`src/rtl/alu_pkg.sv`:
```
// alu_pkg -- shared ALU opcode encodings and RV32I decode constants.
// Imported by the issue stage (alu_issue) and by the ALU that consumes its
// alu_control output, so both sides agree on a single encoding.
package alu_pkg;

  // ALU operation selector driven on alu_control.
  typedef enum logic [3:0] {
    ALU_AND = 4'b0000,
    ALU_OR  = 4'b0001,
    ALU_ADD = 4'b0010,
    ALU_XOR = 4'b0011,
    ALU_SUB = 4'b0110,
    ALU_SLL = 4'b1000,
    ALU_SRL = 4'b1010,
    ALU_SRA = 4'b1011
  } alu_op_e;

  // RV32I major opcodes (instr[6:0]).
  localparam logic [6:0] OPC_OP     = 7'b0110011;
  localparam logic [6:0] OPC_OP_IMM = 7'b0010011;
  localparam logic [6:0] OPC_LOAD   = 7'b0000011;
  localparam logic [6:0] OPC_STORE  = 7'b0100011;
  localparam logic [6:0] OPC_BRANCH = 7'b1100011;
  localparam logic [6:0] OPC_LUI    = 7'b0110111;
  localparam logic [6:0] OPC_AUIPC  = 7'b0010111;
  localparam logic [6:0] OPC_JAL    = 7'b1101111;
  localparam logic [6:0] OPC_JALR   = 7'b1100111;

  // funct3 values of the supported register/immediate ALU ops.
  localparam logic [2:0] F3_ADD_SUB = 3'b000;
  localparam logic [2:0] F3_SLL     = 3'b001;
  localparam logic [2:0] F3_XOR     = 3'b100;
  localparam logic [2:0] F3_SRL_SRA = 3'b101;
  localparam logic [2:0] F3_OR      = 3'b110;
  localparam logic [2:0] F3_AND     = 3'b111;

  // funct7 values: base encoding and the alternate (SUB/SRA) encoding.
  localparam logic [6:0] F7_BASE = 7'b0000000;
  localparam logic [6:0] F7_ALT  = 7'b0100000;

endpackage

```
`src/rtl/imm_gen.sv`:
```
// imm_gen -- RV32I immediate extraction.
// Ports:
//   instr  : in,  instruction bits [31:7] (the opcode field is not needed)
//   imm_i  : out, sign-extended I-type immediate
//   imm_s  : out, sign-extended S-type immediate
//   imm_u  : out, U-type immediate (upper 20 bits, low 12 bits zero)
module imm_gen #(
  parameter int REG_WIDTH = 32
) (
  input  logic [31:7]          instr,
  output logic [REG_WIDTH-1:0] imm_i,
  output logic [REG_WIDTH-1:0] imm_s,
  output logic [REG_WIDTH-1:0] imm_u
);

  // Size casts of signed values sign-extend to REG_WIDTH.
  assign imm_i = REG_WIDTH'($signed(instr[31:20]));
  assign imm_s = REG_WIDTH'($signed({instr[31:25], instr[11:7]}));
  assign imm_u = REG_WIDTH'($signed({instr[31:12], 12'h000}));

endmodule

```
`src/rtl/alu_issue.sv`:
```
// alu_issue -- decodes an RV32I instruction into ALU opcode/operands and
// issues it through a 2-entry skid buffer (main + skid registers).
// Ports:
//   clk, reset          : clock, asynchronous active-high reset
//   flush               : synchronously discards every buffered op
//   in_valid/in_ready   : upstream handshake; instr, pc, rs1_data, rs2_data
//                         are sampled on an input transfer
//   out_valid/out_ready : downstream handshake
//   alu_control         : ALU opcode (alu_pkg::alu_op_e encoding)
//   op1, op2            : ALU operands
//   rd                  : destination register (0 for branches/stores)
//   illegal             : unsupported instruction, issued as ADD 0,0
module alu_issue
  import alu_pkg::*;
#(
  parameter int REG_WIDTH = 32
) (
  input  logic                 clk,
  input  logic                 reset,
  input  logic                 flush,
  input  logic                 in_valid,
  output logic                 in_ready,
  input  logic [31:0]          instr,
  input  logic [REG_WIDTH-1:0] pc,
  input  logic [REG_WIDTH-1:0] rs1_data,
  input  logic [REG_WIDTH-1:0] rs2_data,
  output logic                 out_valid,
  input  logic                 out_ready,
  output logic [3:0]           alu_control,
  output logic [REG_WIDTH-1:0] op1,
  output logic [REG_WIDTH-1:0] op2,
  output logic [4:0]           rd,
  output logic                 illegal
);

  typedef struct packed {
    alu_op_e                alu_control;
    logic [REG_WIDTH-1:0]   op1;
    logic [REG_WIDTH-1:0]   op2;
    logic [4:0]             rd;
    logic                   illegal;
  } issue_t;

  localparam issue_t RESET_ISSUE = '{
    alu_control: ALU_ADD, op1: '0, op2: '0, rd: '0, illegal: 1'b0
  };

  // ---------------------------------------------------------------- decode
  logic [REG_WIDTH-1:0] imm_i, imm_s, imm_u;

  imm_gen #(.REG_WIDTH(REG_WIDTH)) u_imm_gen (
    .instr (instr[31:7]),
    .imm_i (imm_i),
    .imm_s (imm_s),
    .imm_u (imm_u)
  );

  logic [6:0] opcode;
  logic [2:0] funct3;
  logic [6:0] funct7;
  logic [REG_WIDTH-1:0] shamt_reg, shamt_imm;

  assign opcode = instr[6:0];
  assign funct3 = instr[14:12];
  assign funct7 = instr[31:25];
  // Shift amounts are confined to [4:0] so the ALU never shifts by >= 32.
  assign shamt_reg = REG_WIDTH'(rs2_data[4:0]);
  assign shamt_imm = REG_WIDTH'(instr[24:20]);

  issue_t dec;
  logic   bad;

  // NOTE: every variable driven here gets a default first, so no path can
  // leave one unassigned and infer a latch.
  always_comb begin
    dec             = RESET_ISSUE;
    dec.rd          = instr[11:7];
    bad             = 1'b0;
    unique case (opcode)
      OPC_OP: begin
        dec.op1 = rs1_data;
        dec.op2 = rs2_data;
        case (funct3)
          F3_ADD_SUB: begin
            if (funct7 == F7_BASE)     dec.alu_control = ALU_ADD;
            else if (funct7 == F7_ALT) dec.alu_control = ALU_SUB;
            else                       bad = 1'b1;
          end
          F3_SLL: begin
            dec.alu_control = ALU_SLL;
            dec.op2         = shamt_reg;
            bad             = (funct7 != F7_BASE);
          end
          F3_SRL_SRA: begin
            dec.alu_control = (funct7 == F7_ALT) ? ALU_SRA : ALU_SRL;
            dec.op2         = shamt_reg;
            bad             = (funct7 != F7_BASE) && (funct7 != F7_ALT);
          end
          F3_XOR: begin dec.alu_control = ALU_XOR; bad = (funct7 != F7_BASE); end
          F3_OR:  begin dec.alu_control = ALU_OR;  bad = (funct7 != F7_BASE); end
          F3_AND: begin dec.alu_control = ALU_AND; bad = (funct7 != F7_BASE); end
          default: bad = 1'b1;  // SLT/SLTU
        endcase
      end
      OPC_OP_IMM: begin
        dec.op1 = rs1_data;
        dec.op2 = imm_i;
        // Only the shift-immediates constrain instr[31:25]; there is no SUBI.
        case (funct3)
          F3_ADD_SUB: dec.alu_control = ALU_ADD;
          F3_SLL: begin
            dec.alu_control = ALU_SLL;
            dec.op2         = shamt_imm;
            bad             = (funct7 != F7_BASE);
          end
          F3_SRL_SRA: begin
            dec.alu_control = instr[30] ? ALU_SRA : ALU_SRL;
            dec.op2         = shamt_imm;
            bad             = (funct7 != F7_BASE) && (funct7 != F7_ALT);
          end
          F3_XOR:  dec.alu_control = ALU_XOR;
          F3_OR:   dec.alu_control = ALU_OR;
          F3_AND:  dec.alu_control = ALU_AND;
          default: bad = 1'b1;  // SLTI/SLTIU
        endcase
      end
      OPC_LOAD: begin
        dec.op1 = rs1_data;
        dec.op2 = imm_i;
      end
      OPC_STORE: begin
        dec.op1 = rs1_data;
        dec.op2 = imm_s;
        dec.rd  = '0;
      end
      OPC_BRANCH: begin
        dec.alu_control = ALU_SUB;
        dec.op1         = rs1_data;
        dec.op2         = rs2_data;
        dec.rd          = '0;
      end
      OPC_LUI:   dec.op2 = imm_u;
      OPC_AUIPC: begin
        dec.op1 = pc;
        dec.op2 = imm_u;
      end
      OPC_JAL, OPC_JALR: begin
        // Link address pc+4.
        dec.op1 = pc;
        dec.op2 = REG_WIDTH'(3'd4);
      end
      default: bad = 1'b1;
    endcase

    if (bad) begin
      dec         = RESET_ISSUE;
      dec.rd      = instr[11:7];
      dec.illegal = 1'b1;
    end
  end

  // ----------------------------------------------------------- skid buffer
  logic   main_valid, skid_valid;
  issue_t main_q, skid_q;
  logic   in_fire, out_fire, skid_load;

  assign in_ready  = !skid_valid;
  assign out_valid = main_valid;
  assign in_fire   = in_valid && in_ready;
  assign out_fire  = main_valid && out_ready;
  // Main is occupied and not draining: a new op has to park in skid.
  assign skid_load = !flush && main_valid && !out_ready && in_fire;

  // NOTE: sequential state uses non-blocking assignments so every flop
  // samples pre-edge values regardless of statement order.
  always_ff @(posedge clk or posedge reset) begin
    if (reset) begin
      main_valid <= 1'b0;
      skid_valid <= 1'b0;
      main_q     <= RESET_ISSUE;
    end else if (flush) begin
      main_valid <= 1'b0;
      skid_valid <= 1'b0;
    end else if (!main_valid || out_fire) begin
      // Main is free this edge: refill from skid first to keep order.
      if (skid_valid) begin
        main_q     <= skid_q;
        main_valid <= 1'b1;
        skid_valid <= 1'b0;
      end else if (in_fire) begin
        main_q     <= dec;
        main_valid <= 1'b1;
      end else begin
        main_valid <= 1'b0;
      end
    end else if (skid_load) begin
      skid_valid <= 1'b1;
    end
  end

  // NOTE: skid payload has no reset; it is only observed behind skid_valid,
  // which is reset.
  always_ff @(posedge clk) begin
    if (skid_load) skid_q <= dec;
  end

  assign alu_control = main_q.alu_control;
  assign op1         = main_q.op1;
  assign op2         = main_q.op2;
  assign rd          = main_q.rd;
  assign illegal     = main_q.illegal;

endmodule

```
`config.mk`:
```
export PLATFORM = asap7
export DESIGN_NAME = alu_issue
export DESIGN_NICKNAME = d
export VERILOG_FILES = /design/src/rtl/alu_pkg.sv /design/src/rtl/imm_gen.sv /design/src/rtl/alu_issue.sv
export SDC_FILE = /design/constraint.sdc
export NUM_CORES = 1
export LEC_CHECK = 0
export BUFFER_PORTS_ARGS = -buffer_cell BUFx2_ASAP7_75t_R
export CORE_UTILIZATION = 35
export CORNER = BC
export CTS_CLUSTER_SIZE = 20
export DETAILED_ROUTE_END_ITERATION = 10
export GPL_TIMING_DRIVEN = 1
export PLACE_DENSITY = 0.69
export SLEW_MARGIN = 20
export SYNTH_ARGS = -nofsm -noshare
export SYNTH_HDL_FRONTEND = slang
export SYNTH_SLANG_ARGS = --single-unit
```
`constraint.sdc`:
```
# times in ps, capacitances in fF
create_clock -name clk -period 420 [get_ports clk]
set_clock_uncertainty 15 [all_clocks]
set_input_delay 84 -clock clk [delete_from_list [all_inputs] [get_ports clk]]
set_output_delay 84 -clock clk [all_outputs]
set_load 2 [all_outputs]
```
==> flow_metrics.tcl, run 1 <==
set metrics [dict create \
    ant_nets 0 \
    clk_latency_ps 62 \
    crit_arrival_ps 327 \
    wl_um 3026 \
    r2r_cells 5 \
    hold_violations 0 \
    synth_cell_types 39 \
    crit_path_max_incr_delay_ps 59 \
    clk_pin_slew_ps 12 \
    dieArea_um2 387.7 \
    synthSimpleGateAreaFrac 0.1126 \
    grt_first_pass_wirelength_um 4475 \
    setup_slack_ps 125.7 \
    portBuffers 208 \
    min_period_ps 294.3 \
    cts_tree "done" \
    ir_worst_vdd_mv 3.545 \
    path_class "reg2reg" \
    clockBufferDepth 2 \
    rsz0062_at_grt "false" \
    diodes 0 \
    timing.final.crit_share 0.7007 \
    cts.sinks 150 \
    critPathRequiredTime_ps 453 \
    powerDensity_nw_per_um2 8529 \
    drive_gt1_frac 0.3412 \
    tightest_slew_ps 162.1 \
    num_rows 65 \
    critPathMaxFanout 72 \
    cp_cell_sequence "INVx4, OA211x2, BUFx3, AND3x1, AO221x2" \
    wl_m2_um 1082 \
    status "finished, final reports clean" \
    pin_count 209 \
    grt-ovfl-total 0 \
    grt_pass1_vias 8274 \
    stdcell_count 1147 \
    finalSetupViolCount 0 \
    synth_area_um2 109.5 \
    start_util 0.3535 \
    dp_hpwl_um 2018 \
    final_nets 1137 \
    yosysSeqAreaShare 0.4600 \
    chipHeight_um 19.69 \
    drtIter0Drc 280 \
    drt_pass1_iterations 5 \
    fp.dieW_um 19.69 \
    drc 0 \
    synth_fa_ha_area_frac 0 \
    cts-buffers-inserted 17 \
    vias_per_cell 7.839 \
    endpoint "op1[8]$_DFFE_PP0P_" \
    crit_path_end_kind "register" \
    core_area_um2 309.9 \
    cp_slowest_cell "BUFx3" \
    synth_comb_area_leader "compound AO/OA/AOI/OAI gates" \
    gp_congestion 0.5752 \
    synth_compound_area_frac 0.3049 \
    relSlewSlack 0.4934 \
    grt_max_degree 73 \
    r2r-end "op1[8]$_DFFE_PP0P_" \
    syn_inst 758 \
    ys_ff_latch 150 \
    grt_use_total 0.09298 \
    place_ws_ps 74.56 \
    avgSynthCellArea_um2 0.1445 \
    max_freq_mhz 3398 \
    cts_htree_levels 4 \
    wl_m4_um 380 \
    dp.cells 1115 \
    r2r_start "skid_valid$_DFFE_PP0P_" \
    p_leak_nw 69.68 \
    dr_total_vias 8991 \
    route.m3.wl_um 1404 \
    wl_per_cell_um 2.638 \
    hp-class "in2reg" \
    cts_resized 0 \
    cp-start-kind "register" \
    cts-hold-fix-buffers 0 \
    yosys_warnings 1 \
    synth-xor-area-share 0 \
    maxCapViolations 0 \
    rrSetupSlack_ps 126 \
    root_buffer "BUFx4" \
    drv_slew 0 \
    postCtsSetupRepairBufs 0 \
    critPathLaunch "skid_valid$_DFFE_PP0P_" \
    tns_ps 0 \
    area_growth_pct 20.48 \
]
==> worst max-delay path: cells and delay by family (launching register included) <==
kind | cells | cell delay [ps]
AO/OA/AOI/OAI | 2 | 55
flip-flops | 1 | 50
AND/OR/NAND/NOR | 1 | 27
buffers and inverters | 2 | 106
==> power breakdown <==
part	internal (mW)	leakage (nW)	switching, mW
Clock	0.334	5.01	0.220
Combinational	0.0528	44.8	0.0701
Sequential	0.441	19.8	0.00795
==> registers in the layout, indices dropped and copies added, names as in the netlist <==
register and cells:
out_valid 1, skid_valid 1, op1 32, op2 32
skid_q 74, rd 5, alu_control 4, illegal 1
==> per-stage QoR <==
stage	util	total power [mW]	hold slack (ps)	area, um2
5_1_grt	0.4259	1.154	14.03	132.0
2_1_floorplan	-	0.5404	19.05	112.8
6_report	0.4259	1.126	16.67	132.0
3_3_place_gp	0.4083	0.5830	19.96	126.5
4_1_cts	0.4259	1.131	14.90	132.0
3_5_place_dp	0.4083	0.5830	20.46	126.5
==> layer usage <==
metal  share of wire  global-route usage  vias up
M1                 -                   -     3178
M2              0.36              0.2106     4844
M3              0.46              0.1775      790
M4              0.13             0.03438      179
M5             0.053             0.03433        0
M6                 0                   0        0
M7                 0                   0        -
==> placed cells by master (no fill, tap or decap), drive strengths merged <==
cell type	n
AND2	9
AND3	79
AND4	5
AND5	2
AO21	20
AO211	1
AO22	75
AO221	87
AO31	1
AO32	39
AOI21	2
AOI211	4
AOI22	1
AOI221	1
BUF	247
DFFASRHQN	76
DFFHQN	74
INV	161
NAND2	10
NOR2	15
OA21	12
OA211	6
OA22	1
OR2	5
OR3	3
OR4	4
OR5	1
TIEHI	76
==> worst min-delay path by stage <==
stage	from	slack, ps	endpoint	cells after the start
detailed placement	skid_q[71]$_DFFE_PP_	20	skid_q[71]$_DFFE_PP_	1
floorplan	skid_q[71]$_DFFE_PP_	19	skid_q[71]$_DFFE_PP_	1
global placement	skid_q[71]$_DFFE_PP_	20	skid_q[71]$_DFFE_PP_	1
global route	flush	14	out_valid$_DFFE_PP0P_	2
finish	flush	17	out_valid$_DFFE_PP0P_	2
CTS	flush	15	out_valid$_DFFE_PP0P_	2
==> logic make-up after synthesis <==
group	count (synthesis)
compound gates	250
buf+inv	224
flops	150
other cells	1
simple gates	133
==> synthesized netlist by cell type <==
library cell	instances	share of area
DFFHQNx1	74	0.20
INVx4	1	0.00080
BUFx12f	6	0.014
BUFx4f	1	0.0011
AO32x1	39	0.042
AO31x2	1	0.0021
BUFx3	10	0.0080
OR3x1	3	0.0024
AO221x2	50	0.073
AND4x2	1	0.0011
AO211x2	1	0.0021
AND2x4	2	0.0027
OR2x2	5	0.0040
AOI22x1	1	0.0013
OR4x1	4	0.0037
OA211x2	6	0.0064
TIEHIx1	1	0.00040
AND4x1	4	0.0037
AO21x1	20	0.016
BUFx2	49	0.033
OA21x2	12	0.011
AND3x1	79	0.063
INVx1	152	0.061
DFFASRHQNx1	76	0.26
OR5x1	1	0.0011
AOI221x1	1	0.0019
AND5x2	2	0.0053
BUFx6f	2	0.0027
AOI21x1	2	0.0021
NOR2x1	15	0.012
INVx3	2	0.0013
NAND2x1	10	0.0080
AO22x2	2	0.0027
AOI211x1	4	0.0064
AO221x1	37	0.049
AO22x1	73	0.087
OA22x2	1	0.0013
INVx2	1	0.00053
AND2x2	7	0.0056
==> final cells by class <==
cell class	instances	area [um2]
Inverter	156	6.955
Tie cell	76	3.324
Sequential cell	150	50.39
Clock buffer	27	5.030
Clock inverter	5	0.4228
Tap cell	130	3.791
Multi-Input combinational cell	383	45.74
Fill cell	1505	177.9
Timing Repair Buffer	220	16.33
Note: power is estimated with default switching activity, not from simulation.
==> run 2, diff against run 1 <==
--- a/config.mk
+++ b/config.mk
@@ -11,7 +11,7 @@
 export CTS_CLUSTER_SIZE = 20
 export DETAILED_ROUTE_END_ITERATION = 10
 export GPL_TIMING_DRIVEN = 1
-export PLACE_DENSITY = 0.69
+export PLACE_DENSITY = 0.71
 export SLEW_MARGIN = 20
 export SYNTH_ARGS = -nofsm -noshare
 export SYNTH_HDL_FRONTEND = slang
==> constraint.sdc (replaced) <==
# times in ps, capacitances in fF
create_clock -name clk -period 240 [get_ports clk]
set_clock_uncertainty 15 [all_clocks]
set_input_delay 48 -clock clk [delete_from_list [all_inputs] [get_ports clk]]
set_output_delay 48 -clock clk [all_outputs]
set_load 2 [all_outputs]
==> run 2 against run 1 <==
Against the previous run:
- wire length is 2.1% lower
- clock power is 61% higher
- sequential power is 75% higher
- critical endpoint is now op1[11]$_DFFE_PP0P_
- highest routed layer unchanged
==> flow_metrics.tcl, run 2 (synthesis results as in run 1) <==
set metrics [dict create \
    wl_um 2961 \
    start_util 0.3535 \
    cts.sinks 150 \
    place_ws_ps -10.18 \
    wl_per_cell_um 2.317 \
    dr_total_vias 9313 \
    dp.cells 1149 \
    multiInputGateArea_um2 45.74 \
    finalSetupViolCount 0 \
    powerDensity_nw_per_um2 13550 \
    holdPathEnd "op1[27]$_DFFE_PP0P_" \
    clk_pin_slew_ps 15 \
    seq_area_um2 50.39 \
    drv_slew 0 \
    setup_slack_ps 10.11 \
    ir_worst_vdd_mv 5.250 \
    critPathMaxFanout 23 \
    hp-class "in2reg" \
    hold_violations 0 \
    root_buffer "BUFx4" \
    num_rows 65 \
    mostFrequentLayoutCells "306 x BUFx2, 151 x INVx1, 79 x AND3x1, 76 x DFFASRHQNx1, 76 x TIEHIx1" \
    r2r-end "op1[11]$_DFFE_PP0P_" \
    drc 0 \
    fp.dieW_um 19.69 \
    cp-start-kind "register" \
    final_common_cell "BUFx2" \
    maxCapViolations 0 \
    critPathRequiredTime_ps 272 \
    timing.final.crit_share 0.9579 \
    fin_total_pwr_mw 1.934 \
    rrSetupSlack_ps 10 \
    tns_ps 0 \
    grt_max_degree 72 \
    path_class "reg2reg" \
    clk_latency_ps 64 \
    diodes 0 \
    largest_reg_flops 74 \
    core_area_um2 309.9 \
    gp_congestion 0.5893 \
    drive_gt1_frac 0.4164 \
    status "finished, final reports clean" \
    cts-buffers-inserted 17 \
    tightest_slew_ps 112.1 \
    critPathLaunch "out_valid$_DFFE_PP0P_" \
    cts_htree_levels 4 \
    dieArea_um2 387.7 \
    max_freq_mhz 4350 \
    drt_pass1_iterations 4 \
    crit_path_end_kind "register" \
    fill_cells 1540 \
    grt_first_pass_wirelength_um 4503 \
    ant_nets 0 \
    hold_slack_ps 2.883 \
    r2r_start "out_valid$_DFFE_PP0P_" \
    vias_per_cell 7.287 \
    grt-ovfl-total 0 \
    utilization 0.4607 \
    chipHeight_um 19.69 \
    p_leak_nw 78.51 \
    final_nets 1268 \
    crit_arrival_ps 262 \
    regMostFlops "skid_q" \
    grt_use_total 0.09136 \
    final_area_um2 142.8 \
    worstHoldStart "rs1_data[27]" \
    dp_hpwl_um 2081 \
    clockBufferDepth 2 \
    min_period_ps 229.9 \
    r2r_cells 6 \
    rsz0062_at_grt "false" \
    cts_tree "done" \
    whs_path_depth 3 \
    area_growth_pct 30.33 \
    grt_pass1_vias 8621 \
    portBuffers 208 \
    stdcell_count 1278 \
    relSlewSlack 0.6497 \
    drtIter0Drc 264 \
    dpl_cell_area_um2 130.5 \
    pin_count 209 \
]
run 2: worst max-delay path by stage:
stage,endpoint,slack (ps),depth (start not counted)
after global placement,op1[15]$_DFFE_PP0P_,-10,7
after global routing,in_ready,8,2
after CTS,in_ready,11,2
final,op1[11]$_DFFE_PP0P_,10,6
after detailed placement,op1[15]$_DFFE_PP0P_,-10,7
after floorplan,op1[24]$_DFFE_PP0P_,2,9
run 2: critical path: stages, from the launching register on:
cell and delay, ps:
DFFASRHQNx1 43, OR2x2 20, OA211x2 26, AND2x4 17, AND4x2 32, BUFx6f 21
AO221x2 27
run 2: layout make-up:
class | count | area share
clock inverters | 12 | 0.009498
repair buffers | 351 | 0.1917
clock buffers | 20 | 0.02696
multi-input cells | 383 | 0.3204
flip-flops and latches | 150 | 0.3529
inverters | 156 | 0.04871
well taps | 130 | 0.02655
tie cells | 76 | 0.02328
run 2: power by group:
group	internal, mW	total [mW]	switching [mW]
sequential	0.771	0.785	0.0142
clock	0.479	0.893	0.414
combinational	0.125	0.256	0.131
run 2: per-layer routing:
metal | routed length (um) | vias up | track usage
M7 | 0 | - | 0
M6 | 0 | 0 | 0
M5 | 139 | 0 | 0.02852
M4 | 347 | 138 | 0.02518
M3 | 1414 | 705 | 0.1817
M2 | 1059 | 5030 | 0.2107
M1 | - | 3440 | -
run 2: what timing repair did:
| item | 4_1_cts | 5_1_grt |
|---|---|---|
| hold buffers | 89 | 8 |
| endpoints found under the hold margin | 102 | 8 |
| gates resized for setup | 0 | 0 |
| setup buffers | 0 | 0 |
